--- config.mk ---
export PLATFORM = asap7
export DESIGN_NAME = noc_vc_split
export DESIGN_NICKNAME = d
export VERILOG_FILES = /design/src/rtl/noc_vc_split_pkg.sv /design/src/rtl/noc_vc_split_fifo.sv /design/src/rtl/noc_vc_split.sv
export SDC_FILE = /design/constraint.sdc
export NUM_CORES = 1
export LEC_CHECK = 0
export ABC_AREA = 1
export ABC_CLOCK_PERIOD_IN_PS = 510
export BUFFER_PORTS_ARGS = -buffer_cell BUFx3_ASAP7_75t_R
export CORE_ASPECT_RATIO = 0.5
export CORE_UTILIZATION = 30
export CORNER = TC
export DETAILED_ROUTE_END_ITERATION = 6
export SYNTH_ARGS = -nofsm -noshare
export SYNTH_HDL_FRONTEND = slang
export SYNTH_SLANG_ARGS = --single-unit
--- constraint.sdc ---
# times in ps, capacitances in fF
create_clock -name noc_clk -period 510 [get_ports noc_clk]
set_clock_uncertainty 10 [all_clocks]
set_input_delay 76.5 -clock noc_clk [delete_from_list [all_inputs] [get_ports noc_clk]]
set_output_delay 76.5 -clock noc_clk [all_outputs]
set_load 1 [all_outputs]
--- src/rtl/noc_vc_split_pkg.sv ---
// Shared NoC flit layout: data width, VC/buffer defaults, flit-type encoding and field positions.
package Noc_parameters;

  localparam int unsigned Noc_Data_Width      = 32;
  localparam int unsigned Noc_VC_Channel      = 4;
  localparam int unsigned Noc_VC_Fifo_Depth   = 4;

  localparam int unsigned Noc_Flit_Type_Lsb   = 30;
  localparam int unsigned Noc_Flit_Type_Width = 2;
  localparam int unsigned Noc_VC_Id_Lsb       = 26;
  localparam int unsigned Noc_VC_Id_Width     = 4;

  typedef enum logic [Noc_Flit_Type_Width-1:0] {
    FLIT_HEAD      = 2'd0,
    FLIT_BODY      = 2'd1,
    FLIT_TAIL      = 2'd2,
    FLIT_HEAD_TAIL = 2'd3
  } noc_flit_type_e;

  typedef enum logic {
    ST_IDLE   = 1'b0,
    ST_PACKET = 1'b1
  } noc_split_state_e;

  function automatic noc_flit_type_e noc_flit_type(input logic [Noc_Data_Width-1:0] flit);
    return noc_flit_type_e'(flit[Noc_Flit_Type_Lsb +: Noc_Flit_Type_Width]);
  endfunction

  function automatic logic [Noc_VC_Id_Width-1:0] noc_flit_vc(input logic [Noc_Data_Width-1:0] flit);
    return flit[Noc_VC_Id_Lsb +: Noc_VC_Id_Width];
  endfunction

endpackage

--- src/rtl/noc_vc_split_fifo.sv ---
// Single-VC flit buffer: circular storage (any depth), occupancy count and registered below-threshold flag.
module noc_vc_split_fifo
  import Noc_parameters::*;
#(
  parameter int unsigned DEPTH     = Noc_VC_Fifo_Depth,
  parameter int unsigned THRESHOLD = Noc_VC_Fifo_Depth - 2,
  parameter int unsigned WIDTH     = Noc_Data_Width
) (
  input  logic             clk_i,
  input  logic             rst_ni,
  input  logic             clear_i,
  input  logic             wr_en_i,
  input  logic [WIDTH-1:0] wr_data_i,
  input  logic             rd_en_i,
  output logic [WIDTH-1:0] rd_data_o,
  output logic             empty_o,
  output logic             full_o,
  output logic             below_thr_o
);

  localparam int unsigned CW = $clog2(DEPTH + 1);
  localparam int unsigned PW = $clog2(DEPTH);
  localparam logic [CW-1:0] FULL_CNT = CW'(DEPTH);
  localparam logic [CW-1:0] THR_CNT  = CW'(THRESHOLD);
  localparam logic [PW-1:0] LAST_PTR = PW'(DEPTH - 1);

  logic [WIDTH-1:0] mem_q [DEPTH];
  logic [CW-1:0]    count_q, count_d;
  logic [PW-1:0]    wr_ptr_q, rd_ptr_q;
  logic             below_q;
  logic             wr, rd;

  assign empty_o     = (count_q == '0);
  assign full_o      = (count_q == FULL_CNT);
  assign rd_data_o   = mem_q[rd_ptr_q];
  assign below_thr_o = below_q;

  // Full refuses the write even when a pop happens in the same cycle.
  always_comb begin
    wr      = wr_en_i & ~full_o;
    rd      = rd_en_i & ~empty_o;
    count_d = count_q;
    unique case ({wr, rd})
      2'b10:   count_d = count_q + 1'b1;
      2'b01:   count_d = count_q - 1'b1;
      default: count_d = count_q;
    endcase
  end

  always_ff @(posedge clk_i) begin
    if (!rst_ni || clear_i) begin
      count_q  <= '0;
      wr_ptr_q <= '0;
      rd_ptr_q <= '0;
      below_q  <= 1'b1;
    end else begin
      count_q <= count_d;
      below_q <= (count_d < THR_CNT);
      if (wr) wr_ptr_q <= (wr_ptr_q == LAST_PTR) ? '0 : wr_ptr_q + 1'b1;
      if (rd) rd_ptr_q <= (rd_ptr_q == LAST_PTR) ? '0 : rd_ptr_q + 1'b1;
    end
  end

  always_ff @(posedge clk_i) begin
    if (wr) mem_q[wr_ptr_q] <= wr_data_i;
  end

endmodule

--- src/rtl/noc_vc_split.sv ---
// Demultiplexes a wormhole flit stream onto per-VC buffers, tracking packet framing and dropping malformed flits.
module noc_vc_split
  import Noc_parameters::*;
#(
  parameter int unsigned CHANNELS  = Noc_VC_Channel,
  parameter int unsigned DEPTH     = Noc_VC_Fifo_Depth,
  parameter int unsigned THRESHOLD = Noc_VC_Fifo_Depth - 2
) (
  input  logic                                     noc_clk,
  input  logic                                     noc_rst_n,
  input  logic                                     i_clear,
  input  logic                                     i_valid,
  output logic                                     o_ready,
  input  logic [Noc_Data_Width-1:0]                i_flit,
  output logic [CHANNELS-1:0]                      o_vc_ready,
  output logic [CHANNELS-1:0]                      o_valid,
  input  logic [CHANNELS-1:0]                      i_ready,
  output logic [CHANNELS-1:0][Noc_Data_Width-1:0]  o_flit,
  output logic                                     o_drop
);

  localparam int unsigned VCW = $clog2(CHANNELS);

  noc_split_state_e     state_q;
  logic [VCW-1:0]       cur_vc_q;
  logic                 drop_q;

  noc_flit_type_e       ftype;
  logic [Noc_VC_Id_Width-1:0] vcid;
  logic [VCW-1:0]       tgt;
  logic                 malformed;
  logic                 accept;
  logic [CHANNELS-1:0]  wr_vec, full_vec, empty_vec;

  assign ftype = noc_flit_type(i_flit);
  assign vcid  = noc_flit_vc(i_flit);

  // Out-of-range VC-ids are only checked in IDLE; mid-packet the header VC-id field is not consulted.
  always_comb begin
    malformed = 1'b0;
    tgt       = cur_vc_q;
    if (state_q == ST_IDLE) begin
      tgt       = VCW'(vcid);
      malformed = (ftype == FLIT_BODY) || (ftype == FLIT_TAIL) || (32'(vcid) >= CHANNELS);
    end else begin
      malformed = (ftype == FLIT_HEAD) || (ftype == FLIT_HEAD_TAIL);
    end
  end

  assign o_ready = noc_rst_n & (malformed | ~full_vec[tgt]);
  assign accept  = i_valid & o_ready & ~i_clear;
  assign o_drop  = drop_q;

  always_comb begin
    wr_vec = '0;
    if (accept && !malformed) wr_vec[tgt] = 1'b1;
  end

  always_ff @(posedge noc_clk) begin
    if (!noc_rst_n || i_clear) begin
      state_q  <= ST_IDLE;
      cur_vc_q <= '0;
      drop_q   <= 1'b0;
    end else begin
      drop_q <= accept & malformed;
      if (accept && !malformed) begin
        unique case (state_q)
          ST_IDLE: begin
            if (ftype == FLIT_HEAD) begin
              state_q  <= ST_PACKET;
              cur_vc_q <= tgt;
            end
          end
          ST_PACKET: begin
            if (ftype == FLIT_TAIL) state_q <= ST_IDLE;
          end
          default: state_q <= ST_IDLE;
        endcase
      end
    end
  end

  for (genvar v = 0; v < CHANNELS; v++) begin : g_vc
    noc_vc_split_fifo #(
      .DEPTH     (DEPTH),
      .THRESHOLD (THRESHOLD),
      .WIDTH     (Noc_Data_Width)
    ) u_fifo (
      .clk_i       (noc_clk),
      .rst_ni      (noc_rst_n),
      .clear_i     (i_clear),
      .wr_en_i     (wr_vec[v]),
      .wr_data_i   (i_flit),
      .rd_en_i     (o_valid[v] & i_ready[v]),
      .rd_data_o   (o_flit[v]),
      .empty_o     (empty_vec[v]),
      .full_o      (full_vec[v]),
      .below_thr_o (o_vc_ready[v])
    );
    assign o_valid[v] = ~empty_vec[v];
  end

endmodule

# After elaboration in Yosys (flattened, before gate mapping)
# Memory sizes are Yosys's and may differ from the RTL's. A register that Yosys moved wholly into a read port is not among the register bits.
# Cells that the tools add are included.
dict set report totals {
  mem_count 4
  output_inout_bits 138
  elab_cells 149
  mem_bits_ro 0
  ramBits 512
  input_bits 40
  latchBits 0
  reg_bits 36
}
dict set report op_classes {
  multipliers 0
  magnitude_cmp 7
  n_div 0
  n_bitwise 28
  n_eq_ne 23
  muxes 38
  n_reduce_logical 14
  n_addsub 16
  n_shift 0
}
# memory words width read_ports rd_ports_with_merged_regs write_ports line
set mem_list {}
lappend mem_list {{g_vc[0].u_fifo.mem_q} 4 32 1 1 1 noc_vc_split_fifo.sv:27} ;# logic [WIDTH-1:0] mem_q [DEPTH];
lappend mem_list {{g_vc[1].u_fifo.mem_q} 4 32 1 1 1 noc_vc_split_fifo.sv:27}
lappend mem_list {{g_vc[2].u_fifo.mem_q} 4 32 1 1 1 noc_vc_split_fifo.sv:27}
lappend mem_list {{g_vc[3].u_fifo.mem_q} 4 32 1 1 1 noc_vc_split_fifo.sv:27}
# operator n
set ops {}
lappend ops {{2-bit 2-to-1 mux} 17}
lappend ops {{2-bit equality test, second input constant} 14}
lappend ops {{3-bit case mux with 2 select lines} 4}
lappend ops {{2-bit by 1-bit adder with 2-bit output, second input constant} 8}
lappend ops {{1-bit bitwise AND} 16}
lappend ops {{1-bit 2-to-1 mux} 13}
lappend ops {{3-bit by 1-bit adder with 3-bit output, second input constant} 4}
lappend ops {{3-bit equality test, second input constant} 4}
lappend ops {{3-bit zero test} 4}
lappend ops {{3-bit by 2-bit less-than comparator with 1-bit output, second input constant} 4}
lappend ops {{3-bit by 1-bit subtractor with 3-bit output, second input constant} 4}
lappend ops {{1-bit NOT} 11}
lappend ops {{2-bit by 1-bit equality test with 1-bit output, second input constant} 5}
lappend ops {{4-bit by 3-bit >= comparator with 1-bit output, second input constant} 1}
lappend ops {{1-bit logical OR} 4}
lappend ops {{4-bit 2-to-1 mux} 1}
lappend ops {{2-bit by 3-bit less-than comparator with 1-bit output, second input constant} 1}
lappend ops {{3-bit AND reduction} 1}
lappend ops {{1-bit binary-select mux with 2-bit select} 1}
lappend ops {{1-bit demux with 2-bit select} 1}
lappend ops {{2-bit by 1-bit >= comparator with 1-bit output, second input constant} 1}
lappend ops {{1-bit logical AND} 2}
lappend ops {{1-bit zero test} 2}
lappend ops {{2-bit zero test} 1}
lappend ops {{2 further kinds} 2}

# Logic depth before layout (Yosys ltp)
# Gate-level depths: netlist of the first run.
dict set report logic_depth {
  ltp_word 14
  mapped_depth 14
}

# Cells and area by module
# A second synthesis of the first run with hierarchy kept.
dict set report hier_totals {
  hier_cells 2706
  area_unflattened_um2 359.659
}
# mod area_per_inst_um2 cells_each seq_area_each_um2 instances
set modules_own_cells {}
lappend modules_own_cells {{noc_vc_split_fifo (g_vc[0].u_fifo ...)} 87.218 656 40.241 2}
lappend modules_own_cells {{noc_vc_split_fifo (g_vc[1].u_fifo)} 88.019 654 40.241 1}
lappend modules_own_cells {{noc_vc_split_fifo (g_vc[3].u_fifo)} 87.859 653 40.241 1}
lappend modules_own_cells {noc_vc_split 9.346 87 1.166 1}

# Worst setup path after synthesis of the first run
# OpenSTA, ideal clock, no wires.
dict set report synth_timing {
  path_type {input to register}
  from {in i_flit[26]}
  to {mem g_vc[0].u_fifo.mem_q[3][10] (netlist name)}
  t_arrival_ps 361.6
  n_path_buf 3
  setup_time_ps 20.0
  stages 12
  setup_slack_ps 118.4
  cell_sequence {BUFx3 -> NAND2x1 -> OAI21x1 -> NAND2x1 -> AOI21x1 -> OAI21x1 -> NOR2x2 -> AND3x1 -> BUFx3 -> BUFx6f -> NOR2x1 -> AO21x1}
}
dict set report synth_via {
  elab_chain_cells 13
  word_cells_on_any_way 22
  cone_classes {order compare: 3; mux: 9; bitwise: 6; reduce/logical: 4}
}
# item line
set synth_lines {}
lappend synth_lines {{start, declared} noc_vc_split.sv:14} ;# input logic [Noc_Data_Width-1:0] i_flit,
lappend synth_lines {{branches (longest 9 deep; another with 4-bit by 3-bit >= comparator with 1-bit output)} -}
lappend synth_lines {{4-bit 2-to-1 mux (*)} noc_vc_split.sv:56} ;# if (accept && !malformed) wr_vec[tgt] = 1'b1;
lappend synth_lines {{1-bit bitwise AND (*)} noc_vc_split_fifo.sv:40} ;# wr = wr_en_i & ~full_o;
lappend synth_lines {{1-bit 2-to-1 mux (*)} noc_vc_split_fifo.sv:65} ;# if (wr) mem_q[wr_ptr_q] <= wr_data_i;
lappend synth_lines {{1-bit 2-to-1 mux (not written as such) (*)} noc_vc_split_fifo.sv:65}
lappend synth_lines {{end, declared} noc_vc_split_fifo.sv:27}
# Mark *: on every way between the ends. The select of a mux whose other input is x is not followed.

# Final worst setup path of the first run
dict set report layout_timing {
  from {reg state_q}
  to {mem g_vc[0].u_fifo.mem_q[3][11] (netlist name)}
}
dict set report layout_via {
  elab_chain_cells 13
  word_cells_on_any_way 20
  cone_classes {order compare: 2; mux: 9; bitwise: 6; reduce/logical: 3}
}
# item line
set layout_lines {}
lappend layout_lines {{start, declared} noc_vc_split.sv:24} ;# noc_split_state_e state_q;
lappend layout_lines {{start signal, assigned} noc_vc_split.sv:61} ;# state_q <= ST_IDLE;
lappend layout_lines {{start signal, assigned} noc_vc_split.sv:70} ;# state_q <= ST_PACKET;
lappend layout_lines {{start signal, assigned} noc_vc_split.sv:75} ;# if (ftype == FLIT_TAIL) state_q <= ST_IDLE;
lappend layout_lines {{2-bit 2-to-1 mux} noc_vc_split.sv:42} ;# if (state_q == ST_IDLE) begin
lappend layout_lines {{1-bit binary-select mux with 2-bit select} noc_vc_split.sv:50} ;# assign o_ready = noc_rst_n & (malformed | ~full_vec[tgt]);
lappend layout_lines {{1-bit 2-to-1 mux (not written as such)} noc_vc_split.sv:50}
lappend layout_lines {{1-bit NOT} noc_vc_split.sv:50}
lappend layout_lines {{1-bit bitwise OR} noc_vc_split.sv:50}
lappend layout_lines {{1-bit bitwise AND} noc_vc_split.sv:50}
lappend layout_lines {{1-bit bitwise AND (2 in series)} noc_vc_split.sv:51} ;# assign accept = i_valid & o_ready & ~i_clear;
lappend layout_lines {{1-bit logical AND} noc_vc_split.sv:56}
lappend layout_lines {{4-bit 2-to-1 mux (*)} noc_vc_split.sv:56}
lappend layout_lines {{1-bit bitwise AND (*)} noc_vc_split_fifo.sv:40}
lappend layout_lines {{1-bit 2-to-1 mux (*)} noc_vc_split_fifo.sv:65}
lappend layout_lines {{1-bit 2-to-1 mux (not written as such) (*)} noc_vc_split_fifo.sv:65}
# Mark *: on every way between the ends. The rest lies on a longest branch, timed or not. The select of a mux whose other input is x is not followed.

==> results of run 1 <==
[layout make-up]
class / instances / area, sq um
clock inverter: 7 / 0.685
inverter: 62 / 2.83
multi-input combinational: 1862 / 166
timing repair buffer: 237 / 22.2
tap: 223 / 6.50
sequential: 556 / 162
clock buffer: 46 / 15.4
fill: 5059 / 787
[cell usage after synthesis (2+ instances only)]
library cell / number
OR3x1: 9
AOI21x1: 20
XOR2x2: 3
AND2x2: 20
DFFHQNx1: 556
BUFx12f: 4
NOR3x1: 3
AO21x1: 1029
AND3x1: 20
INVx1: 59
NAND3x1: 5
BUFx2: 153
BUFx3: 28
OR3x2: 2
BUFx4f: 12
NOR2x1: 546
INVx2: 2
NOR2x2: 9
OA21x2: 18
BUFx6f: 33
NAND2x1: 153
OAI21x1: 20
[critical path, delay by kind of cell, from the launching register on]
kind | cells | cell delay [ps]
AND/OR/NAND/NOR | 5 | 153
AO/OA/AOI/OAI | 4 | 129
flip-flops | 1 | 90
buffers and inverters | 1 | 36
[path summary, 6_finish.rpt]
path,startpoint,endpoint,slack (ps),cells after the start
setup / recovery,state_q,g_vc[0].u_fifo.mem_q[3][11],31,10
hold / removal,i_ready[3],flip-flop,18,3
setup reg to reg,state_q,g_vc[0].u_fifo.mem_q[3][11],31,10
hold reg to reg,cur_vc_q[1],cur_vc_q[1],44,1
[through the flow]
stage	hold slack, ps	power [W]	setup slack (ps)
after floorplan	41.1	0.00158	118
after global placement	43.6	0.00168	49.4
after detailed placement	43.6	0.00168	45.2
after CTS	9.23	0.00278	51.4
after global routing	12.6	0.00282	23.0
final	17.8	0.00276	30.8
[routing by layer]
layer	vias to the layer above	track usage (%)	part of all wire [%]	routed length (um)
M7	-	0	0	0
M6	0	0	0	0
M5	0	1.22	3.3	249
M4	229	1.14	6.3	470
M3	937	13.7	48	3640
M2	12288	15.6	42	3150
M1	9060	-	-	-
[power by group through the flow]
stage,sequential (W),clock (W),combinational [W]
after floorplan,0.00141,0,0.000170
after global placement,0.00142,0,0.000261
after detailed placement,0.00142,0,0.000262
after CTS,0.00137,0.00114,0.000263
after global routing,0.00137,0.00118,0.000272
final,0.00137,0.00113,0.000258
[logic make-up after synthesis]
family	share of synthesized area, %
buf+inv	6.72
flops	46.1
xor+xnor	0.187
simple gates	19.5
compound gates	27.5
[sequential cells by signal (all words and copies together) (netlist names), named ones only]
signal                   count
state_q                      1
g_vc.u_fifo.mem_q          512
g_vc.u_fifo.wr_ptr_q         8
g_vc.u_fifo.rd_ptr_q         8
g_vc.u_fifo.count_q         12
cur_vc_q                     2
g_vc.u_fifo.below_thr_o      4
o_drop                       1
==> results.md, run 1 <==
- Switching part of the total: between 20% and 30%
- Number of distinct library cells after synthesis: 28
- Setup crit start kind: flip-flop
- Number of buffers on the longest clock path: 3
- Share of the synthesized area in the top cell type: 46.1%
- Post-Syn Area: approximately 350 sq um
- Per-cell routed wire length: 2.51 um
- Post-CTS Hold Fix Bufs: 0
- Main area contributors after synthesis: DFFHQNx1, AO21x1, NOR2x1, NAND2x1, BUFx2
- Number of global-route vias before repair: approximately 20000
- Aggregate routed wire length: 7510 um
- Initial Utilization: about 30%
- Slowest library cell on the worst path: DFFHQNx1
- Data arrival time of the critical path: between 500 and 600 ps
- Count of placed standard cells in the final layout, fillers left out: 2993
- Row count: approximately 90
- Count of boundary I/O pins: about 180
- Ratio of routed vias to standard cells: ~7.5
- Most frequent cells in the layout: AO21x1, DFFHQNx1, NOR2x1
- Clock buffers created by TritonCTS: 29
- Design internal power: 0.00217 W
- Area leader, netlist: DFFHQNx1
- Total congestion overflow after global routing: 0
- Cell count after placement: about 2900
- Synth Area per Inst: roughly 0.13 sq um
- Sw power: 0.000593 W
- Endpoint kind of the worst setup timing path: flip-flop
- Tightest Pin Transition: roughly 260 ps
- Final Critical Period: approximately 480 ps
- Clock transition at the register clock pins on the worst setup and hold paths after CTS: ~17 ps
- Logic gate share of total power: 9.4%
- Number of vias in the routed layout: approximately 23000
- Share of the core filled with cells: ~32%
- Synth Register Bits: 556
- Remaining max-slew budget at the tightest pin: between 10% and 20%
- Core Area: about 1200 sq um
- Final Net Count: 2788
- Final cell area excluding filler cells: 376 sq um
- Slew Viols, Final: 0
- Wire length of the first global-routing pass: between 10000 and 15000 um
- Sequential share of power: roughly 50%
- Post-DRT Antenna Nets: 0
- Fmax: roughly 2.1 GHz
- Post-route DRC: 0
- Placement-stage cell area: between 300 and 400 sq um
- Max-capacitance violation count: 0
- Total power divided by cell area: between 7000 and 8000 nW/um^2
- Post-route setup TNS: 0 ps
- Synthesized Nets: 2750
- CP max FO: 65
- Sequential cell area fraction in the yosys report: around 46%
- Root buffer selected by CTS: BUFx16f
- Fraction of registers with async set or reset after synthesis: 0%
- Final hold violation count: 0
- Synth warnings: 1
- Clock network fraction of design power: between 40% and 50%
- Number of DRC markers in iteration 0: just under 600
- Ordered list of cells on the worst path: NAND2x1 -> OAI21x1 -> NAND2x1 -> AOI21x1 -> OAI21x1 -> NOR2x2 -> AND3x1 -> BUFx6f -> NOR2x1 -> AO21x1
- Portion of the clock cycle consumed by the worst path in the final layout: roughly 94%
- Number of clock sinks: between 500 and 600
- Number of instances in the synthesized netlist: between 2000 and 3000
- Die Span Y: roughly 26 um
- Cts repair resizes: 0
- Number of port buffers: ~180
- Run status: finished clean
- Placer Congestion: 0.567
- Number of iterations in the first detailed-routing pass: 5
- Total of endpoints with negative setup slack in the final report: 0
- Most frequent standard cell in the layout excluding fill and tap cells: AO21x1
- Deepest level of the CTS H-tree: 1
- Clock tree from TritonCTS: built
- Highest cell delay on the worst timing path: between 80 and 90 ps
- Hold crit path type: in2reg
- Post-CTS setup buffer count: 0
- Maximum number of pins on one net before global-route repair: 66
- Overall die width: ~50 um
- Clock latency on the worst-skew pair: roughly 86 ps
- Count of antenna diodes in the layout: 0
- RSZ-0062 raised after global routing: false
- Area of the die: roughly 1300 sq um
- Relative area change from synthesis to final layout: 6.84%
- Worst voltage drop across the vdd grid: approximately 0.0035 V
- WP data required: about 570 ps
- HPWL after DPL: 4940 um
- Crit path kind: reg2reg
- GRT Util Overall: 6.56%
- Share of layout cells above drive strength 1: 12.9%
- Leakage power summed over all cells: approximately 380 nW
- Most used flip-flop cell after synthesis: DFFHQNx1
(Power assumes the default switching activity.)
==> inputs of run 2 (changes only) <==
--- a/config.mk
+++ b/config.mk
@@ -6,7 +6,7 @@
 export NUM_CORES = 1
 export LEC_CHECK = 0
 export ABC_AREA = 1
-export ABC_CLOCK_PERIOD_IN_PS = 510
+export ABC_CLOCK_PERIOD_IN_PS = 560
 export BUFFER_PORTS_ARGS = -buffer_cell BUFx3_ASAP7_75t_R
 export CORE_ASPECT_RATIO = 0.5
 export CORE_UTILIZATION = 30
@@ -14,4 +14,6 @@
 export DETAILED_ROUTE_END_ITERATION = 6
 export SYNTH_ARGS = -nofsm -noshare
 export SYNTH_HDL_FRONTEND = slang
+export SYNTH_HIERARCHICAL = 1
+export SYNTH_MINIMUM_KEEP_SIZE = 0
 export SYNTH_SLANG_ARGS = --single-unit
==> constraint.sdc (replaced) <==
# times in ps, capacitances in fF
create_clock -name noc_clk -period 560 [get_ports noc_clk]
set_clock_uncertainty 10 [all_clocks]
set_input_delay 84 -clock noc_clk [delete_from_list [all_inputs] [get_ports noc_clk]]
set_output_delay 84 -clock noc_clk [all_outputs]
set_load 1 [all_outputs]
==> run 2 against run 1 <==
Non-clock buffer count decreased by 14; setup slack got worse by 5.4 ps; cell count increased by 0.87%; cell area increased by 1.9%; clock power decreased by 4%; register-to-register slack improved by 27 ps; utilization decreased by 0.12 points; largest power group unchanged; critical path depth decreased by 4.
==> results.md, run 2 <==
- Run status: finished clean (unchanged)
- Remaining max-slew budget at the tightest pin: 13.2% (was 17.6%)
- Number of buffers on the longest clock path: 3 (unchanged)
- Leakage power summed over all cells: 395 nW (was 381 nW)
- Depth of the worst hold-timing path: 2 (was 3)
- Endpoint kind of the worst setup timing path: output pin (was flip-flop)
- Final worst slack: 25.3 ps (was 30.8 ps)
- Wire length on M2: 3270 um (was 3150 um)
- Fmax: 1.87 GHz
- Core Area: 1190 sq um (was 1160 sq um)
- Register-to-Register Path Depth: 14 (was 10)
- Placer Congestion: 0.544 (was 0.567)
- Clock buffers created by TritonCTS: 30 (was 29)
- Number of instances in the synthesized netlist: 2706 (was 2710)
- Post-DRT Antenna Nets: 0 (unchanged)
- Overall die width: 51.0 um (was 50.4 um)
- Final Net Count: 2811 (was 2788)
- Share of layout cells above drive strength 1: 19.6% (was 12.9%)
- Worst Min Path Start: i_flit[31] (was i_ready[3])
- Gate family responsible for the most delay along the worst path: buffers and inverters (was simple AND/OR/NAND/NOR gates)
- Aggregate routed wire length: 8170 um (was 7510 um)
- Portion of the clock cycle consumed by the worst path in the final layout: roughly 95%
- Synth warnings: 36 (was 1)
- Post-Syn Area: 360 sq um (was 352 sq um)
- Synthesized Nets: 2746 (was 2750)
- Area leader, netlist: DFFHQNx1 (unchanged)
- Area of the die: 1350 sq um (was 1320 sq um)
- Final hold violation count: 0 (unchanged)
- Fraction of the mapped netlist area in compound gates: 28.4% (was 27.5%)
- Main area contributors after synthesis: DFFHQNx1, AO21x1, NOR2x1, NAND2x1, OA21x2 (was DFFHQNx1, AO21x1, NOR2x1, NAND2x1, BUFx2)
- Share of the synthesized area in the top cell type: 45.1% (was 46.1%)
- Total power divided by cell area: 6770 nW/um^2 (was 7340 nW/um^2)
- Fraction of registers with async set or reset after synthesis: 0% (unchanged)
- Sequential cell area fraction in the yosys report: 45.1% (was 46.1%)
- Count of boundary I/O pins: 178 (unchanged)
- Ratio of routed vias to standard cells: 7.84 (was 7.52)
- Maximum number of pins on one net before global-route repair: 66 (unchanged)
- Number of DRC markers in iteration 0: 519 (was 581)
- Clock transition at the register clock pins on the worst setup and hold paths after CTS: 17 ps (about the same)
- Post-synthesis share of cell area spent on xor and xnor gates: 0.223% (was 0.187%)
- Cts repair resizes: 0 (unchanged)
- RSZ-0062 raised after global routing: false (unchanged)
- Relative area change from synthesis to final layout: 6.43% (was 6.84%)
- Max reg flops: 512 (unchanged)
- Reg2Reg Capture Point: g_vc[2].u_fifo/mem_q[2][24] (was g_vc[0].u_fifo.mem_q[3][11])
- Setup crit start kind: flip-flop (unchanged)
- Row count: 90 (was 89)
- Slew Viols, Final: 0 (unchanged)
- Count of antenna diodes in the layout: 0 (unchanged)
- Hold Path Sink: g_vc[2].u_fifo/mem_q[2][31]
- Post-synthesis adder-cell area fraction: 0% (unchanged)
- Total congestion overflow after global routing: 0 (unchanged)
- Number of distinct library cells after synthesis: 33 (was 28)
- Most frequent standard cell in the layout excluding fill and tap cells: AO21x1 (unchanged)
- Design Power: 0.00259 W (was 0.00276 W)
- Max-capacitance violation count: 0 (unchanged)
- Data arrival time of the critical path: 441 ps (was 542 ps)
- Deepest level of the CTS H-tree: 1 (unchanged)
- Final Critical Period: roughly 530 ps
- Wire length of the first global-routing pass: 12000 um (was 11200 um)
- Ordered list of cells on the worst path: BUFx3 -> INVx1 -> AO21x1 -> AO21x1 -> NAND2x1 -> BUFx3 (was NAND2x1 -> OAI21x1 -> NAND2x1 -> AOI21x1 -> OAI21x1 -> NOR2x2 -> AND3x1 -> BUFx6f -> NOR2x1 -> AO21x1)
- Biggest registers after layout: g_vc.u_fifo/mem_q (512), g_vc.u_fifo/count_q (12) (was g_vc.u_fifo.mem_q (512), g_vc.u_fifo.count_q (12))
- Worst reg2reg startpoint: state_q (unchanged)
- Post-route DRC: 0 (unchanged)
- Number of iterations in the first detailed-routing pass: 4 (was 5)
- Combinational family with the most area after synthesis: compound AO/OA/AOI/OAI gates (unchanged)
- Post-route setup TNS: 0 ps (unchanged)
- Most frequent cells in the layout: AO21x1, DFFHQNx1, NOR2x1 (unchanged)
- Number of global-route vias before repair: 21261 (was 20392)
- Detailed-routed wire length on M3: 4100 um (was 3640 um)
- Register name with the most flops: g_vc.u_fifo/mem_q (was g_vc.u_fifo.mem_q)
- Cell count after placement: 2965 (was 2940)
- Length of routed M4 wiring: 544 um (was 470 um)
- DP Worst Slack: 76.3 ps (was 45.2 ps)
- Total of endpoints with negative setup slack in the final report: 0 (unchanged)
- Die Span Y: 26.5 um (was 26.2 um)
- HPWL after DPL: 4940 um (about the same)
- Slowest library cell on the worst path: INVx1 (was DFFHQNx1)
- Simple-gate portion of the synthesized area: 19.4% (was 19.5%)
- GRT Util Overall: 7.00% (was 6.56%)
- Count leader, synth: AO21x1 (unchanged)
- Clock tree from TritonCTS: built (unchanged)
- Crit path kind: reg2out (was reg2reg)
- Number of port buffers: 177 (unchanged)
- Tightest Pin Transition: 278 ps (was 264 ps)
- Worst voltage drop across the vdd grid: 0.00293 V (was 0.00353 V)
- Synth Register Bits: 556 (unchanged)
- Highest cell delay on the worst timing path: 127 ps (was 90 ps)
- Hold crit path type: in2reg (unchanged)
- Root buffer selected by CTS: BUFx16f (unchanged)
- Worst setup slack for register-to-register paths: 58 ps (was 31 ps)
- Most used standard cells in the synthesized netlist: AO21x1, DFFHQNx1, NOR2x1, NAND2x1, OA21x2 (was AO21x1, DFFHQNx1, NOR2x1, BUFx2, NAND2x1)
- Synth Area per Inst: 0.133 sq um (was 0.130 sq um)
- Critical path buffer and inverter count: 3 (was 1)
- Number of vias in the routed layout: 23658 (was 22514)
- Per-cell routed wire length: 2.70 um (was 2.51 um)
- Clock latency on the worst-skew pair: 90 ps (was 86 ps)
- Initial Utilization: 30.3% (was 30.2%)
- WP data required: 466 ps (was 573 ps)
- Post-CTS setup buffer count: 0 (unchanged)
- Post-CTS Hold Fix Bufs: 0 (unchanged)
- Number of clock sinks: 556 (unchanged)
- CP max FO: 33 (was 65)
- Most used flip-flop cell after synthesis: DFFHQNx1 (unchanged)
- Count of placed standard cells in the final layout, fillers left out: 3019 (was 2993)
## run 2: cell types whose count changed in the layout (fill, tap and decap cells not counted), sizes merged, moves of 3 or more
cell,previous run,this run
NAND2,154,353
OAI21,20,33
AO21,1030,833
NOR2,555,364
AND2,20,14
OA21,18,204
INV,69,75
AOI21,20,38
AND4,0,3
BUF,283,271
## run 2: logic make-up (layout without fill, tap and decap cells)
family	count (synthesis)	after routing
xor+xnor	5	5
flops	556	556
compound gates	1108	1108
simple gates	778	778
buf+inv	259	346
## run 2: cell type report
| type | count | area [sq um] |
|---|---|---|
| multi-input combinational | 1891 | 173 |
| fill | 5152 | 806 |
| sequential | 556 | 162 |
| inverter | 69 | 3.32 |
| tap | 226 | 6.59 |
| timing repair buffer | 223 | 20.6 |
| clock buffer | 48 | 16.7 |
| clock inverter | 6 | 0.525 |
## run 2: metal layers
metal,vias up,share of wire [%],global-route usage [%]
M7,-,0,0
M6,0,0,0
M1,9168,-,-
M3,996,50,15.1
M4,232,6.7,1.07
M2,13262,40,16.3
M5,0,3.2,1.35
## run 2: through the flow
step           hold slack, ps  area [sq um]  util (%)
3_5_place_dp             46.8           366      30.7
6_report                 26.9           383      32.2
2_1_floorplan            44.4           360         -
5_1_grt                  20.9           383      32.2
3_3_place_gp             45.8           366      30.7
4_1_cts                  14.9           383      32.2
## run 2: worst max-delay path by stage
| stage | from | endpoint | slack (ps) | depth (start not counted) |
|---|---|---|---|---|
| after floorplan | state_q | g_vc[3].u_fifo/mem_q[1][10] | 158 | 15 |
| after global placement | noc_rst_n | g_vc[1].u_fifo/mem_q[1][20] | 81 | 12 |
| after detailed placement | i_flit[26] | g_vc[1].u_fifo/mem_q[1][13] | 76 | 11 |
| after CTS | flip-flop | o_flit[90] | 24 | 6 |
| after global routing | flip-flop | o_flit[80] | 4 | 6 |
| final | flip-flop | o_flit[83] | 25 | 6 |
## run 2: power by group
group | leakage (nW) | total [W] | switching [W] | internal, W
clock | 27.4 | 0.00109 | 0.000420 | 0.000667
sequential | 119 | 0.00125 | 0.0000232 | 0.00123
combinational | 249 | 0.000251 | 0.000108 | 0.000143
